$ cat src/rtl/rbe_binconv_accum.sv
// Bit-plane popcount accumulator: shift/negate each beat, accumulate, emit one result per run.
// Optional saturation with sticky overflow flag: define RBE_BINCONV_ACCUM_SAT_EN.
module rbe_binconv_accum #(
    parameter  int TP      = 32,
    parameter  int ACC_W   = 32,
    parameter  int SHIFT_W = 4,
    parameter  int CNT_W   = 16,
    localparam int POP_W   = $clog2(TP) + 1
) (
    input  logic               clk_i,
    input  logic               rst_ni,
    input  logic               enable_i,
    input  logic               clear_i,
    input  logic               start_i,
    input  logic [CNT_W-1:0]   len_i,
    input  logic               pop_valid_i,
    output logic               pop_ready_o,
    input  logic [POP_W-1:0]   pop_data_i,
    input  logic [SHIFT_W-1:0] shift_i,
    input  logic               negate_i,
    output logic               acc_valid_o,
    input  logic               acc_ready_i,
    output logic [ACC_W-1:0]   acc_data_o,
    output logic               busy_o,
    output logic               overflow_o
);

    localparam int TERM_W = POP_W + 2**SHIFT_W - 1;
    localparam int EXT_W  = ((ACC_W > TERM_W) ? ACC_W : TERM_W) + 2;

    typedef enum logic [1:0] {IDLE, ACCUM, OUTPUT} state_e;

    state_e             state_q;
    logic [CNT_W-1:0]   len_q, cnt_q;
    logic [ACC_W-1:0]   acc_q, acc_d;
    logic [EXT_W-1:0]   term, acc_ext, sum;
    logic               pop_hs, last_beat;

    assign pop_ready_o = (state_q == ACCUM) & enable_i;
    assign acc_valid_o = (state_q == OUTPUT) & enable_i;
    assign acc_data_o  = acc_q;
    assign busy_o      = (state_q != IDLE);
    assign pop_hs      = pop_valid_i & pop_ready_o;
    assign last_beat   = (cnt_q == len_q - CNT_W'(1));

    // Wide enough that a single update can never overflow before reduction to ACC_W.
    always_comb begin
        term    = EXT_W'(pop_data_i) << shift_i;
        acc_ext = {{(EXT_W-ACC_W){acc_q[ACC_W-1]}}, acc_q};
        sum     = negate_i ? (acc_ext - term) : (acc_ext + term);
    end

`ifdef RBE_BINCONV_ACCUM_SAT_EN
    localparam logic [EXT_W-1:0] SAT_MAX = (EXT_W'(1) << (ACC_W-1)) - EXT_W'(1);
    localparam logic [EXT_W-1:0] SAT_MIN = ~SAT_MAX;

    logic ovf_evt, ovf_q;

    always_comb begin
        ovf_evt = 1'b0;
        acc_d   = sum[ACC_W-1:0];
        if ($signed(sum) > $signed(SAT_MAX)) begin
            ovf_evt = 1'b1;
            acc_d   = SAT_MAX[ACC_W-1:0];
        end else if ($signed(sum) < $signed(SAT_MIN)) begin
            ovf_evt = 1'b1;
            acc_d   = SAT_MIN[ACC_W-1:0];
        end
    end

    always_ff @(posedge clk_i or negedge rst_ni) begin
        if (!rst_ni)      ovf_q <= 1'b0;
        else if (clear_i) ovf_q <= 1'b0;
        else if (pop_hs)  ovf_q <= ovf_q | ovf_evt;
    end

    assign overflow_o = ovf_q;
`else
    logic unused_sum_hi;

    assign acc_d         = sum[ACC_W-1:0];
    assign unused_sum_hi = ^sum[EXT_W-1:ACC_W];
    assign overflow_o    = 1'b0;
`endif

    always_ff @(posedge clk_i or negedge rst_ni) begin
        if (!rst_ni) begin
            state_q <= IDLE;
            len_q   <= '0;
            cnt_q   <= '0;
            acc_q   <= '0;
        end else if (clear_i) begin
            state_q <= IDLE;
            cnt_q   <= '0;
            acc_q   <= '0;
        end else if (enable_i) begin
            unique case (state_q)
                IDLE: begin
                    if (start_i && len_i != '0) begin
                        state_q <= ACCUM;
                        len_q   <= len_i;
                        cnt_q   <= '0;
                        acc_q   <= '0;
                    end
                end
                ACCUM: begin
                    if (pop_hs) begin
                        acc_q <= acc_d;
                        cnt_q <= cnt_q + CNT_W'(1);
                        if (last_beat) state_q <= OUTPUT;
                    end
                end
                OUTPUT: begin
                    // A start_i coinciding with this handshake is dropped: we leave via IDLE first.
                    if (acc_ready_i) begin
                        state_q <= IDLE;
                        acc_q   <= '0;
                        cnt_q   <= '0;
                    end
                end
                default: state_q <= IDLE;
            endcase
        end
    end

endmodule

$ cat config.mk
export PLATFORM = ihp-sg13g2
export DESIGN_NAME = rbe_binconv_accum
export DESIGN_NICKNAME = d
export VERILOG_FILES = /design/src/rtl/rbe_binconv_accum.sv
export SDC_FILE = /design/constraint.sdc
export NUM_CORES = 1
export LEC_CHECK = 0
export BUFFER_PORTS_ARGS = -buffer_cell sg13g2_buf_2
export CORE_MARGIN = 20
export CORE_UTILIZATION = 30
export DETAILED_ROUTE_END_ITERATION = 8
export GPL_TIMING_DRIVEN = 0
export SLEW_MARGIN = 25
export SYNTH_ARGS = -nofsm -noshare
export SYNTH_HDL_FRONTEND = slang
export SYNTH_SLANG_ARGS = --single-unit
$ cat constraint.sdc
create_clock -name clk_i -period 3.45 [get_ports clk_i]
set_clock_uncertainty 0.05 [all_clocks]
set_input_delay 0.5175 -clock clk_i [delete_from_list [all_inputs] [get_ports clk_i]]
set_output_delay 0.5175 -clock clk_i [all_outputs]
set_load 0.01 [all_outputs]
==> Word level (Yosys, flattened, before mapping) <==
Cells that the tools add are included.
{ "op_classes": {"addsub": 4, "mul": 0, "div": 0, "n_lt_le_gt_ge": 0, "eq_ne": 7, "n_shift": 1, "n_mux": 20, "n_bitwise": 4, "reduce_logical": 9} }
{ "op_table": {"columns": ["cell", "count"], "rows": [
  ["32-bit two-way mux", 6],
  ["32-bit case mux with 3 select lines", 1],
  ["16-bit two-way mux", 5],
  ["16-bit case mux with 3 select lines", 1],
  ["32-bit adder", 1],
  ["6-bit by 4-bit << shifter with 32-bit output", 1],
  ["32-bit subtractor", 1],
  ["16-bit by 1-bit adder with 16-bit output (second input constant)", 1],
  ["16-bit equality test", 1],
  ["16-bit nonzero test", 1],
  ["16-bit by 1-bit subtractor with 16-bit output (second input constant)", 1],
  ["2-bit two-way mux", 6],
  ["3-bit != test (second input constant)", 4],
  ["5-bit AND reduction", 2],
  ["2-bit case mux with 3 select lines", 1],
  ["4-bit AND reduction", 1],
  ["2-bit nonzero test", 2],
  ["4-bit nonzero test", 1],
  ["1-bit bitwise AND", 3],
  ["2-bit by 1-bit equality test with 1-bit output (second input constant)", 1],
  ["2-bit equality test (second input constant)", 1],
  ["2-bit logical NOT", 1],
  ["1-bit logical AND", 1],
  ["1-bit inverter", 1]
]} }
{ "totals": {"ff_bits": 66, "latchBits": 0, "ramBits": 0, "romBits": 0, "output_inout_bits": 36, "memories": 0} }

==> Depth between registers and ports, before layout <==
Gate-level depths: netlist (run 1).
{ "logic_depth": {"depth_word": 7, "ltp_mapped": 25, "mapped_depth_nobuf": 16} }

==> Worst setup path before layout (run 1) <==
OpenSTA, ideal clock, no wires.
{ "synth_timing": {"path_kind": "input -> register", "startpoint": "input shift_i[0]", "endpoint": "register acc_q[31] (netlist: acc_data_o[31])", "setup_time_ns": 0.127, "t_arrival_ns": 3.176, "required_ns": 3.273, "path_slack_ns": 0.097, "cell_stages": 23, "path_cell_list": "buf_8 mux2_2 and2_1 buf_4 a221oi_1 buf_4 nand3_1 buf_4 or3_1 buf_4 a221oi_1 a22oi_1 or3_1 and3_2 o21ai_1 buf_4 a22oi_1 buf_1 buf_4 or4_1 mux2_1 a21o_1 a22oi_1"} }
{ "synth_between": {"elab_chain_cells": 7, "elab_cells_between_ends": 8, "classes_between": "2 x add/sub; 1 x shift; 5 x mux"} }
{ "synth_lines": {"columns": ["item", "line", "rtl"], "rows": [
  ["from (decl)", "19", "input logic [SHIFT_W-1:0] shift_i,"],
  ["6-bit by 4-bit << shifter with 32-bit output *", "48", "term = EXT_W'(pop_data_i) << shift_i;"],
  ["32-bit adder or 32-bit subtractor (tied branches)", "50", "sum = negate_i ? (acc_ext - term) : (acc_ext + term);"],
  ["32-bit two-way mux *", "50", null],
  ["32-bit two-way mux *", "107", "if (pop_hs) begin"],
  ["32-bit case mux with 3 select lines *", "97", "unique case (state_q)"],
  ["32-bit two-way mux *", "96", "end else if (enable_i) begin"],
  ["32-bit two-way mux *", "92", "end else if (clear_i) begin"],
  ["to (signal assigned)", "91", "acc_q <= '0;"],
  ["to (signal assigned)", "95", "acc_q <= '0;"],
  ["to (signal assigned)", "108", "acc_q <= acc_d;"],
  ["to (decl)", "35", "logic [ACC_W-1:0] acc_q, acc_d;"]
]} }
Mark *: on every way between the ends. The rest lies on a longest branch, timed or not. The select of a mux whose other input is x is not followed.
A chain may end at the register's enable or synchronous reset.

==> Worst setup path after layout (run 1) <==
Ends and elaborated chain as after synthesis.

==> results of run 1 <==
## cell families (layout without fill, tap and decap cells)
group | Yosys count | count (layout) | share of synthesized area
buf+inv | 145 | 355 | 0.09609
xor+xnor | 39 | 39 | 0.04529
compound gates | 245 | 245 | 0.1935
flops | 66 | 66 | 0.2587
simple gates | 457 | 457 | 0.3324
mux | 46 | 46 | 0.07345
other cells | 1 | 1 | 0.0005806
## path summary, 6_finish.rpt
path,startpoint,endpoint,depth (start not counted)
worst min-delay path,acc_data_o[4],acc_data_o[4],2
worst max-delay path,shift_i[0],acc_data_o[31],28
worst min register to register,acc_data_o[4],acc_data_o[4],2
max in group asynchronous,rst_ni,len_q[12],4
worst max register to register,acc_data_o[0],acc_data_o[31],22
min in group asynchronous,rst_ni,acc_data_o[30],2
## area by class of cell
class	count	area, µm²	share of cell area
Timing Repair Buffer	182	1755	0.1145
Inverter	42	232.2	0.01516
Multi-Input combinational cell	787	8205	0.5355
Buffer	100	1065	0.06951
Clock buffer	17	749.3	0.04890
Tie cell	1	7.258	0.0004737
Sequential cell	66	3233	0.2110
Clock inverter	14	76.20	0.004973
## tightest hold or removal path, stage by stage, from the launching register on
cell	delay, ns
dfrbpq_1	0.20
nand2_1	0.04
nand2_1	0.04
## power by group through the flow
stage / clock [mW] / combinational [mW] / sequential, mW
global route: 1.06 / 1.03 / 1.27
CTS: 1.02 / 0.873 / 1.25
finish: 1.01 / 0.935 / 1.25
floorplan: 0 / 0.604 / 1.25
detailed placement: 0 / 0.843 / 1.26
global placement: 0 / 0.809 / 1.26
## cells in the final DEF (no fill, tap or decap), drive strengths merged, types with 15 or more instances in the layout
cell type and n:
nand2 102, inv 56, mux2 42, xnor2 24, a22oi 42, nor3 33, nand4 23, a21oi 51
nor2b 22, or2 19, buf 299, and2 36, nand3 41, dfrbpq 66, or3 20, nand2b 16
nor2 85, nor4 27, o21ai 126, xor2 15
## timing repair
item,4_1_cts,5_1_grt
resized for setup,37,60
endpoints found under the setup margin,14,17
pin swaps,21,67
setup buffers,33,36
hold endpoints to repair,0,0
## layer usage
layer   up-vias  part of all wire  track usage  wire (µm)
Metal4        0             0.050     0.001553       1634
Metal3      252              0.46       0.1195      14960
Metal1     3960                 -            -          -
Metal5        -                 0            0          0
Metal2     3588              0.49       0.1625      15800
## sequential cells by signal, summed over array words and instances, names as in the netlist
register	count
state_q	2
cnt_q	16
len_q	16
acc_data_o	32
## metrics by stage
stage | total power [mW] | hold slack [ns] | instance area (µm²)
after global routing | 3.351 | 0.2736 | 15320
after detailed placement | 2.105 | 0.2569 | 13450
after global placement | 2.071 | 0.2499 | 13040
after CTS | 3.148 | 0.2649 | 14660
final | 3.199 | 0.2623 | 15320
after floorplan | 1.857 | 0.2330 | 12500
==> flow_summary.json, run 1 <==
{
  "status": "finished, violations left",
  "violations": "fanout limit, setup timing",
  "rsz0062_at_grt": "yes",
  "worst_pin_slew_ns": 0.3254,
  "cts_sinks": 66,
  "synth.most_common_cell": "o21ai_1",
  "p_int_mw": 2.305,
  "synth_seq_cells": 66,
  "ctsHtreeMaxLevel": 4,
  "num_vias": 7800,
  "powerDensity_nw_per_um2": 208.8,
  "clkLatencyLatePin_ns": 0.30,
  "nWellTaps": 0,
  "critical_path.max_stage_delay_ns": 0.20,
  "post-route-worst-setup-slack_ns": -0.03982,
  "die_width_um": 244.1,
  "synth_area_per_cell_um2": 12.51,
  "start_util": 0.3066,
  "grt.total_usage": 0.06981,
  "critPathLaunchType": "input port",
  "synth_cells": 999,
  "area_growth_pct": 22.57,
  "vias_per_cell": 6.452,
  "antenna_found_initial": 0,
  "p_leak_nw": 1668,
  "max_freq_ghz": 0.2865,
  "ant_nets": 0,
  "coreArea_um2": 40770,
  "drv_slew": 0,
  "cts_tree": "done",
  "crit_buf_inv": 12,
  "synth_ff_type": "dfrbpq_1",
  "pin_count": 70,
  "drv_cap": 0,
  "grt_pass1_vias": 7726,
  "dieHeight_um": 244.1,
  "combPwrFrac": 0.292,
  "fin_cells": 1209,
  "yosys-top-cells-count": "126 x o21ai_1, 100 x nand2_1, 82 x nor2_1",
  "port_buffers": 59,
  "layout-drive-gt1-share": 0.1679,
  "power_frac_clock": 0.316,
  "wl_per_cell_um": 26.79,
  "min_period_ns": 3.490,
  "hold_buffers": 0,
  "switching_share": 0.2791,
  "yosysWarnings": 1,
  "critPathRequiredTime_ns": 3.57,
  "post-route-period-util": 1.012,
  "num_antenna_cells": 0,
  "relSlewSlack": 0.8702,
  "post-place-cells": 1115,
  "p_sw_mw": 0.8929,
  "ys_seq_area_frac": 0.2587,
  "synth_top_area_cell": "dfrbpq_1",
  "ys_types": 39,
  "seq_power_share": 0.392,
  "worstSetupPathType": "in2reg",
  "grt_start_max_net_pins": 17,
  "end_kind": "register",
  "drv_fanout": 1,
  "slowest_stage": "or4_1",
  "synth_top_cell_area_share": 0.2587,
  "wl_um": 32390,
  "max-clock-path-buffers": 2,
  "setup_tns_ns": -0.07753,
  "cp.arrival_ns": 3.60,
  "rows": 53,
  "dr.pass1.iters": 4,
  "cts_root_buf": "buf_8",
  "fillCellCount": 2685,
  "synth_nets": 1033,
  "syn_area_um2": 12500,
  "hpwl_um": 24350,
  "dieArea_um2": 59600,
  "finalSetupViolCount": 6,
  "irDropWorstVdd_v": 0.003154,
  "drc": 0,
  "worst_hold_path_type": "reg2reg",
  "critPathTopFamily": "buffers and inverters",
  "clkTransAtPathRegs_ns": 0.03,
  "pre_cts_ws_ns": -0.8687,
  "final_nets": 1231,
  "grt_pass1_wl_um": 48900,
  "cts_buffers": 17,
  "post-route-util": 0.3758,
  "ys_top_cells_by_area": "dfrbpq_1 26%, o21ai_1 9.1%, mux2_1 5.8%",
  "path_max_fanout": 8,
  "hold_viol": 0,
  "gp_congestion": 0.4930,
  "r2r_slack_ns": 0.45,
  "grt_overflow_total": 0,
  "drt-initial-drc-count": 515
}
No activity file was read; power rests on OpenSTA's default activity.
==> run 2, diff against run 1 <==
- ABC_AREA: unset -> 1
- PLACE_DENSITY_LB_ADDON: unset -> 0.1
==> run 2 against run 1 <==
  * The flow still finishes with violations (fanout limit, setup timing)
  * Combinational power is 3.6% lower
  * Utilization is 4.5 points higher
  * Power is 1.8% higher
  * Sequential cell count stayed put
  * Sequential share of layout area is 4.6 points higher
  * Die area is 21% lower
  * Clock-buffer cell count stayed put
  * Global-route usage is 0.73 points lower
  * Register-to-register slack worse by 0.08 ns
  * Final cell count is 16% lower
  * Critical path type unchanged
  * Largest power group unchanged
  * Highest routed layer unchanged
==> flow_summary.json, run 2 <==
{
  "status": "finished, violations left",
  "violations": "fanout limit, setup timing",
  "synth_compound_area_frac": 0.1205,
  "drv_fanout": 1,
  "grt_start_max_net_pins": 17,
  "relSlewSlack": 0.8745,
  "synth-simple-area-share": 0.3123,
  "synthXorXnorAreaFrac": 0.09952,
  "finalInstanceArea_um2": 12600,
  "yosysWarnings": 1,
  "synth_mux_area_frac": 0.03110,
  "synth_cells": 726,
  "use_metal3": 0.1024,
  "synth_top_cell_area_share": 0.3464,
  "pre_cts_ws_ns": -0.7499,
  "worst_hold_path_type": "reg2reg",
  "post-route-worst-setup-slack_ns": -0.2285,
  "antenna_found_initial": 0,
  "post-route-period-util": 1.066,
  "die_width_um": 216.4,
  "grt_overflow_total": 0,
  "min_period_ns": 3.679,
  "nWellTaps": 0,
  "wl_um": 22940,
  "synth_comb_area_leader": "simple AND/OR/NAND/NOR gates",
  "syn_area_um2": 9335,
  "grt_pass1_wl_um": 34300,
  "critical_path.max_stage_delay_ns": 0.19,
  "max_freq_ghz": 0.2719,
  "grt.total_usage": 0.06247,
  "fin_cells": 1018,
  "p_leak_nw": 1149,
  "num_antenna_cells": 0,
  "drt-initial-drc-count": 222,
  "dieArea_um2": 46830,
  "metal4_usage": 0.002335,
  "dieHeight_um": 216.4,
  "irDropWorstVdd_v": 0.005818,
  "final_nets": 1040,
  "metal2_usage": 0.1506,
  "largest_register_ffs": 32,
  "layout-drive-gt1-share": 0.1925,
  "worstSetupPathType": "in2reg",
  "clkLatencyLatePin_ns": 0.30,
  "path_max_fanout": 3,
  "pin_count": 70,
  "cp.arrival_ns": 3.81,
  "ys_seq_area_frac": 0.3464,
  "yosys-top-cells-count": "95 x nand2_1, 92 x inv_1, 80 x nor2_1",
  "synth_top_area_cell": "dfrbpq_1",
  "synth_area_per_cell_um2": 12.86,
  "finalSetupViolCount": 5,
  "ant_nets": 0,
  "critPathLaunchType": "input port",
  "hold_viol": 0,
  "start_util": 0.3115,
  "cp_common_cell": "buf_1",
  "ctsHtreeMaxLevel": 4,
  "synth.most_common_cell": "nand2_1",
  "rows": 45,
  "cts_sinks": 66,
  "powerDensity_nw_per_um2": 258.6,
  "critPathRequiredTime_ns": 3.58,
  "drv_slew": 0,
  "synth_seq_cells": 66,
  "final_common_cell": "buf_1",
  "wl_per_cell_um": 22.54,
  "place_area_um2": 10140,
  "gp_congestion": 0.5216,
  "coreArea_um2": 29960,
  "hpwl_um": 16280,
  "synth_ff_type": "dfrbpq_1",
  "post-place-cells": 821,
  "worst_pin_slew_ns": 0.3146,
  "ys_types": 36,
  "grt_pass1_vias": 5530,
  "area_growth_pct": 34.93,
  "busiest_layer": "Metal2",
  "drv_cap": 0,
  "cts_buffers": 17,
  "num_vias": 5586,
  "vias_per_cell": 5.487,
  "ys_top_cells_by_area": "dfrbpq_1 35%, xnor2_1 7.6%, nand2_1 7.4%",
  "layout_common_cells": "180 x buf_1, 104 x inv_1, 81 x nand2_1",
  "end_kind": "register",
  "port_buffers": 65,
  "synth_nets": 760,
  "cts_tree": "done",
  "slowest_stage": "nand3_1",
  "clkTransAtPathRegs_ns": 0.03,
  "max-clock-path-buffers": 2,
  "drc": 0,
  "dr.pass1.iters": 4,
  "rsz0062_at_grt": "yes",
  "cts_root_buf": "buf_8"
}
[run 2: cell types whose count changed in the layout (fill, tap and decap cells not counted), moves of 30 or more]
cell and change:
buf_2 -35, nand2_2 +34, buf_1 +44, a22oi_1 -39
inv_1 +50, and2_1 -30, o21ai_1 -62
[run 2: what timing repair did]
item	4_1_cts	5_1_grt
gates cloned	0	0
hold buffers	0	0
resized for setup	27	58
pin swaps	15	44
setup buffers	110	78
endpoints found under the setup margin	18	35
[run 2: per-layer routing]
metal   part of all wire  wire length, µm
Metal5                 0                0
Metal4             0.023              517
Metal3              0.44            10090
Metal2              0.54            12330
[run 2: stage by stage]
step	TNS (ns)	utilization	power [mW]	hold slack, ns
after detailed placement	-7.423	0.3385	2.083	0.2487
after CTS	-0.02548	0.3961	3.192	0.2577
after global placement	-2.774	0.3312	2.056	0.2484
after global routing	-3.632	0.4203	3.427	0.2767
final	-0.3608	0.4203	3.257	0.2589
after floorplan	0	-	1.862	0.2349
[run 2: worst paths after layout]
check / startpoint / to / slack (ns) / depth (start not counted)
setup / recovery: shift_i[0] / acc_data_o[2] / -0.23 / 44
hold / removal: cnt_q[8] / cnt_q[8] / 0.26 / 2
setup reg to reg: len_q[1] / len_q[8] / 0.37 / 32
hold reg to reg: cnt_q[8] / cnt_q[8] / 0.26 / 2
max in group asynchronous: rst_ni / cnt_q[13] / 1.96 / 5
min in group asynchronous: rst_ni / len_q[3] / 0.65 / 3
[run 2: cell families (layout without fill, tap and decap cells)]
logic type | after synthesis | after routing
and+or+nand+nor | 341 | 341
AOI/OAI and AO/OA | 119 | 119
buffers and inverters | 119 | 411
DFF | 66 | 66
xor gates and xnor gates | 64 | 64
muxes | 16 | 16
other | 1 | 1
[run 2: layout make-up]
cell class              instances  area (µm²)
flip-flops and latches         66        3233
clock inverters                14       76.20
clock buffers                  17       749.3
inverters                     100       584.2
fillers                      1948       17370
tie cells                       1       7.258
multi-input cells             540        5421
repair buffers                261        2268
plain buffers                  19       255.8
[run 2: critical path, delay by kind of cell]
kind / cells / cell delay, ns
compound gates: 3 / 0.23
simple gates: 5 / 0.61
buf+inv: 36 / 2.45
[run 2: report_power, final]
| part | internal [mW] | switching, mW |
|---|---|---|
| Clock | 0.706 | 0.305 |
| Sequential | 1.25 | 0.0981 |
| Combinational | 0.436 | 0.464 |
==> run 3, diff against run 2 <==
- SKIP_CTS_REPAIR_TIMING: unset -> 1
==> run 3 against run 2 <==
  * The flow still finishes with violations (fanout limit, setup timing)
  * Clock-buffer cell count is the same
  * Wire length shrank 9.5%
  * Sequential share of layout area grew 2.2 points
  * Sequential power is essentially flat
  * Via count shrank 10%
  * Design area shrank 8.0%
  * Setup slack gained 0.16 ns
  * Critical endpoint is now acc_data_o[30]
  * Largest cell class unchanged
  * Highest routed layer unchanged
==> flow_summary.json, run 3 (synthesis gave the netlist of run 2 again) <==
{
  "fin_cells": 900,
  "post-route-worst-setup-slack_ns": -0.06711,
  "cp-startpoint": "shift_i[0]",
  "relSlewSlack": 0.8839,
  "drv_cap": 0,
  "grt_pass1_vias": 5096,
  "post-place-cells": 821,
  "post-route-period-util": 1.019,
  "grt_start_max_net_pins": 17,
  "cts_buffers": 17,
  "area_growth_pct": 24.20,
  "cts_sinks": 66,
  "slowest_stage": "nand3_1",
  "critical_path.max_stage_delay_ns": 0.19,
  "violations": "fanout limit, setup timing",
  "p_leak_nw": 1200,
  "final_common_cell": "inv_1",
  "ctsHtreeMaxLevel": 4,
  "r2r_cells": 32,
  "cp_common_cell": "nand2_2",
  "layout_common_cells": "105 x inv_1, 85 x nand2_1, 77 x buf_1",
  "layout-drive-gt1-share": 0.1911,
  "drv_fanout": 1,
  "port_buffers": 65,
  "largest_register_ffs": 32,
  "start_util": 0.3115,
  "die_width_um": 216.4,
  "status": "finished, violations left",
  "wl_um": 20760,
  "dieHeight_um": 216.4,
  "num_antenna_cells": 0,
  "ant_nets": 0,
  "r2r_end": "len_q[8]",
  "clkTransAtPathRegs_ns": 0.03,
  "cts_root_buf": "buf_8",
  "cp.arrival_ns": 3.65,
  "max-clock-path-buffers": 2,
  "vias_per_cell": 5.581,
  "drc": 0,
  "dr.pass1.iters": 4,
  "max_freq_ghz": 0.2843,
  "min_path_cells": 2,
  "worst_hold_path_type": "reg2reg",
  "path_max_fanout": 4,
  "num_vias": 5023,
  "setup_tns_ns": -0.1218,
  "end_kind": "register",
  "cp-endpoint": "acc_data_o[30]",
  "rsz0062_at_grt": "yes",
  "grt_overflow_total": 0,
  "drv_slew": 0,
  "hold_slack_ns": 0.2574,
  "antenna_found_initial": 0,
  "hpwl_um": 16280,
  "gp_congestion": 0.5216,
  "pin_count": 70,
  "critPathRequiredTime_ns": 3.58,
  "dieArea_um2": 46830,
  "powerDensity_nw_per_um2": 271.2,
  "cts_tree": "done",
  "r2r_slack_ns": 0.38,
  "drt-initial-drc-count": 133,
  "clkLatencyLatePin_ns": 0.30,
  "nWellTaps": 0,
  "worstSetupPathType": "in2reg",
  "r2r_start": "len_q[1]",
  "coreArea_um2": 29960,
  "grt.total_usage": 0.05767,
  "min_period_ns": 3.517,
  "grt_pass1_wl_um": 31560,
  "rows": 45,
  "finalSetupViolCount": 4,
  "hold_viol": 0,
  "final_nets": 922,
  "critPathLaunchType": "input port",
  "worst_pin_slew_ns": 0.2910,
  "irDropWorstVdd_v": 0.008933,
  "wl_per_cell_um": 23.07
}
run 3: worst min-delay path by stage:
stage	slack (ns)	end	start
after floorplan	0.23	cnt_q[10]	cnt_q[10]
after global placement	0.25	cnt_q[12]	cnt_q[12]
after detailed placement	0.25	cnt_q[8]	cnt_q[8]
after CTS	0.26	cnt_q[8]	cnt_q[8]
after global routing	0.28	cnt_q[4]	cnt_q[4]
final	0.26	cnt_q[8]	cnt_q[8]
run 3: routing by layer:
metal   vias to the layer above  GRT usage  routed length (µm)
Metal4                        0          0                 330
Metal1                     2749          -                   -
Metal2                     2222     0.1341               10830
Metal3                       52    0.09998                9601
Metal5                        -          0                   0
run 3: cell type report:
cell class	instances	area, µm²
Fill cell	1994	18370
Clock buffer	17	749.3
Buffer	19	255.8
Timing Repair Buffer	143	1305
Inverter	100	582.4
Sequential cell	66	3233
Multi-Input combinational cell	540	5385
Tie cell	1	7.258
Clock inverter	14	76.20
run 3: per-stage QoR:
step                      setup WS (ns)  power (mW)  cell area, µm²    util
final                          -0.06711       3.144           11590  0.3869
after global routing            -0.3230       3.309           11590  0.3869
after CTS                       -0.4311       3.109           10970  0.3660
after detailed placement        -0.7499       2.083           10140  0.3385
after global placement          -0.3926       2.056            9925  0.3312
after floorplan                  0.1833       1.862            9335       -
run 3: report_power, final:
group          switching [mW]  internal (mW)  total (mW)
registers              0.0977           1.25        1.34
clock network           0.304          0.706        1.01
logic                   0.420          0.370       0.789
run 3: worst max-delay path: cells and delay by family:
| family | cells | cell delay (ns) |
|---|---|---|
| AOI/OAI and AO/OA | 2 | 0.21 |
| xor gates and xnor gates | 1 | 0.12 |
| buffers and inverters | 2 | 0.13 |
| and+or+nand+nor | 31 | 2.64 |
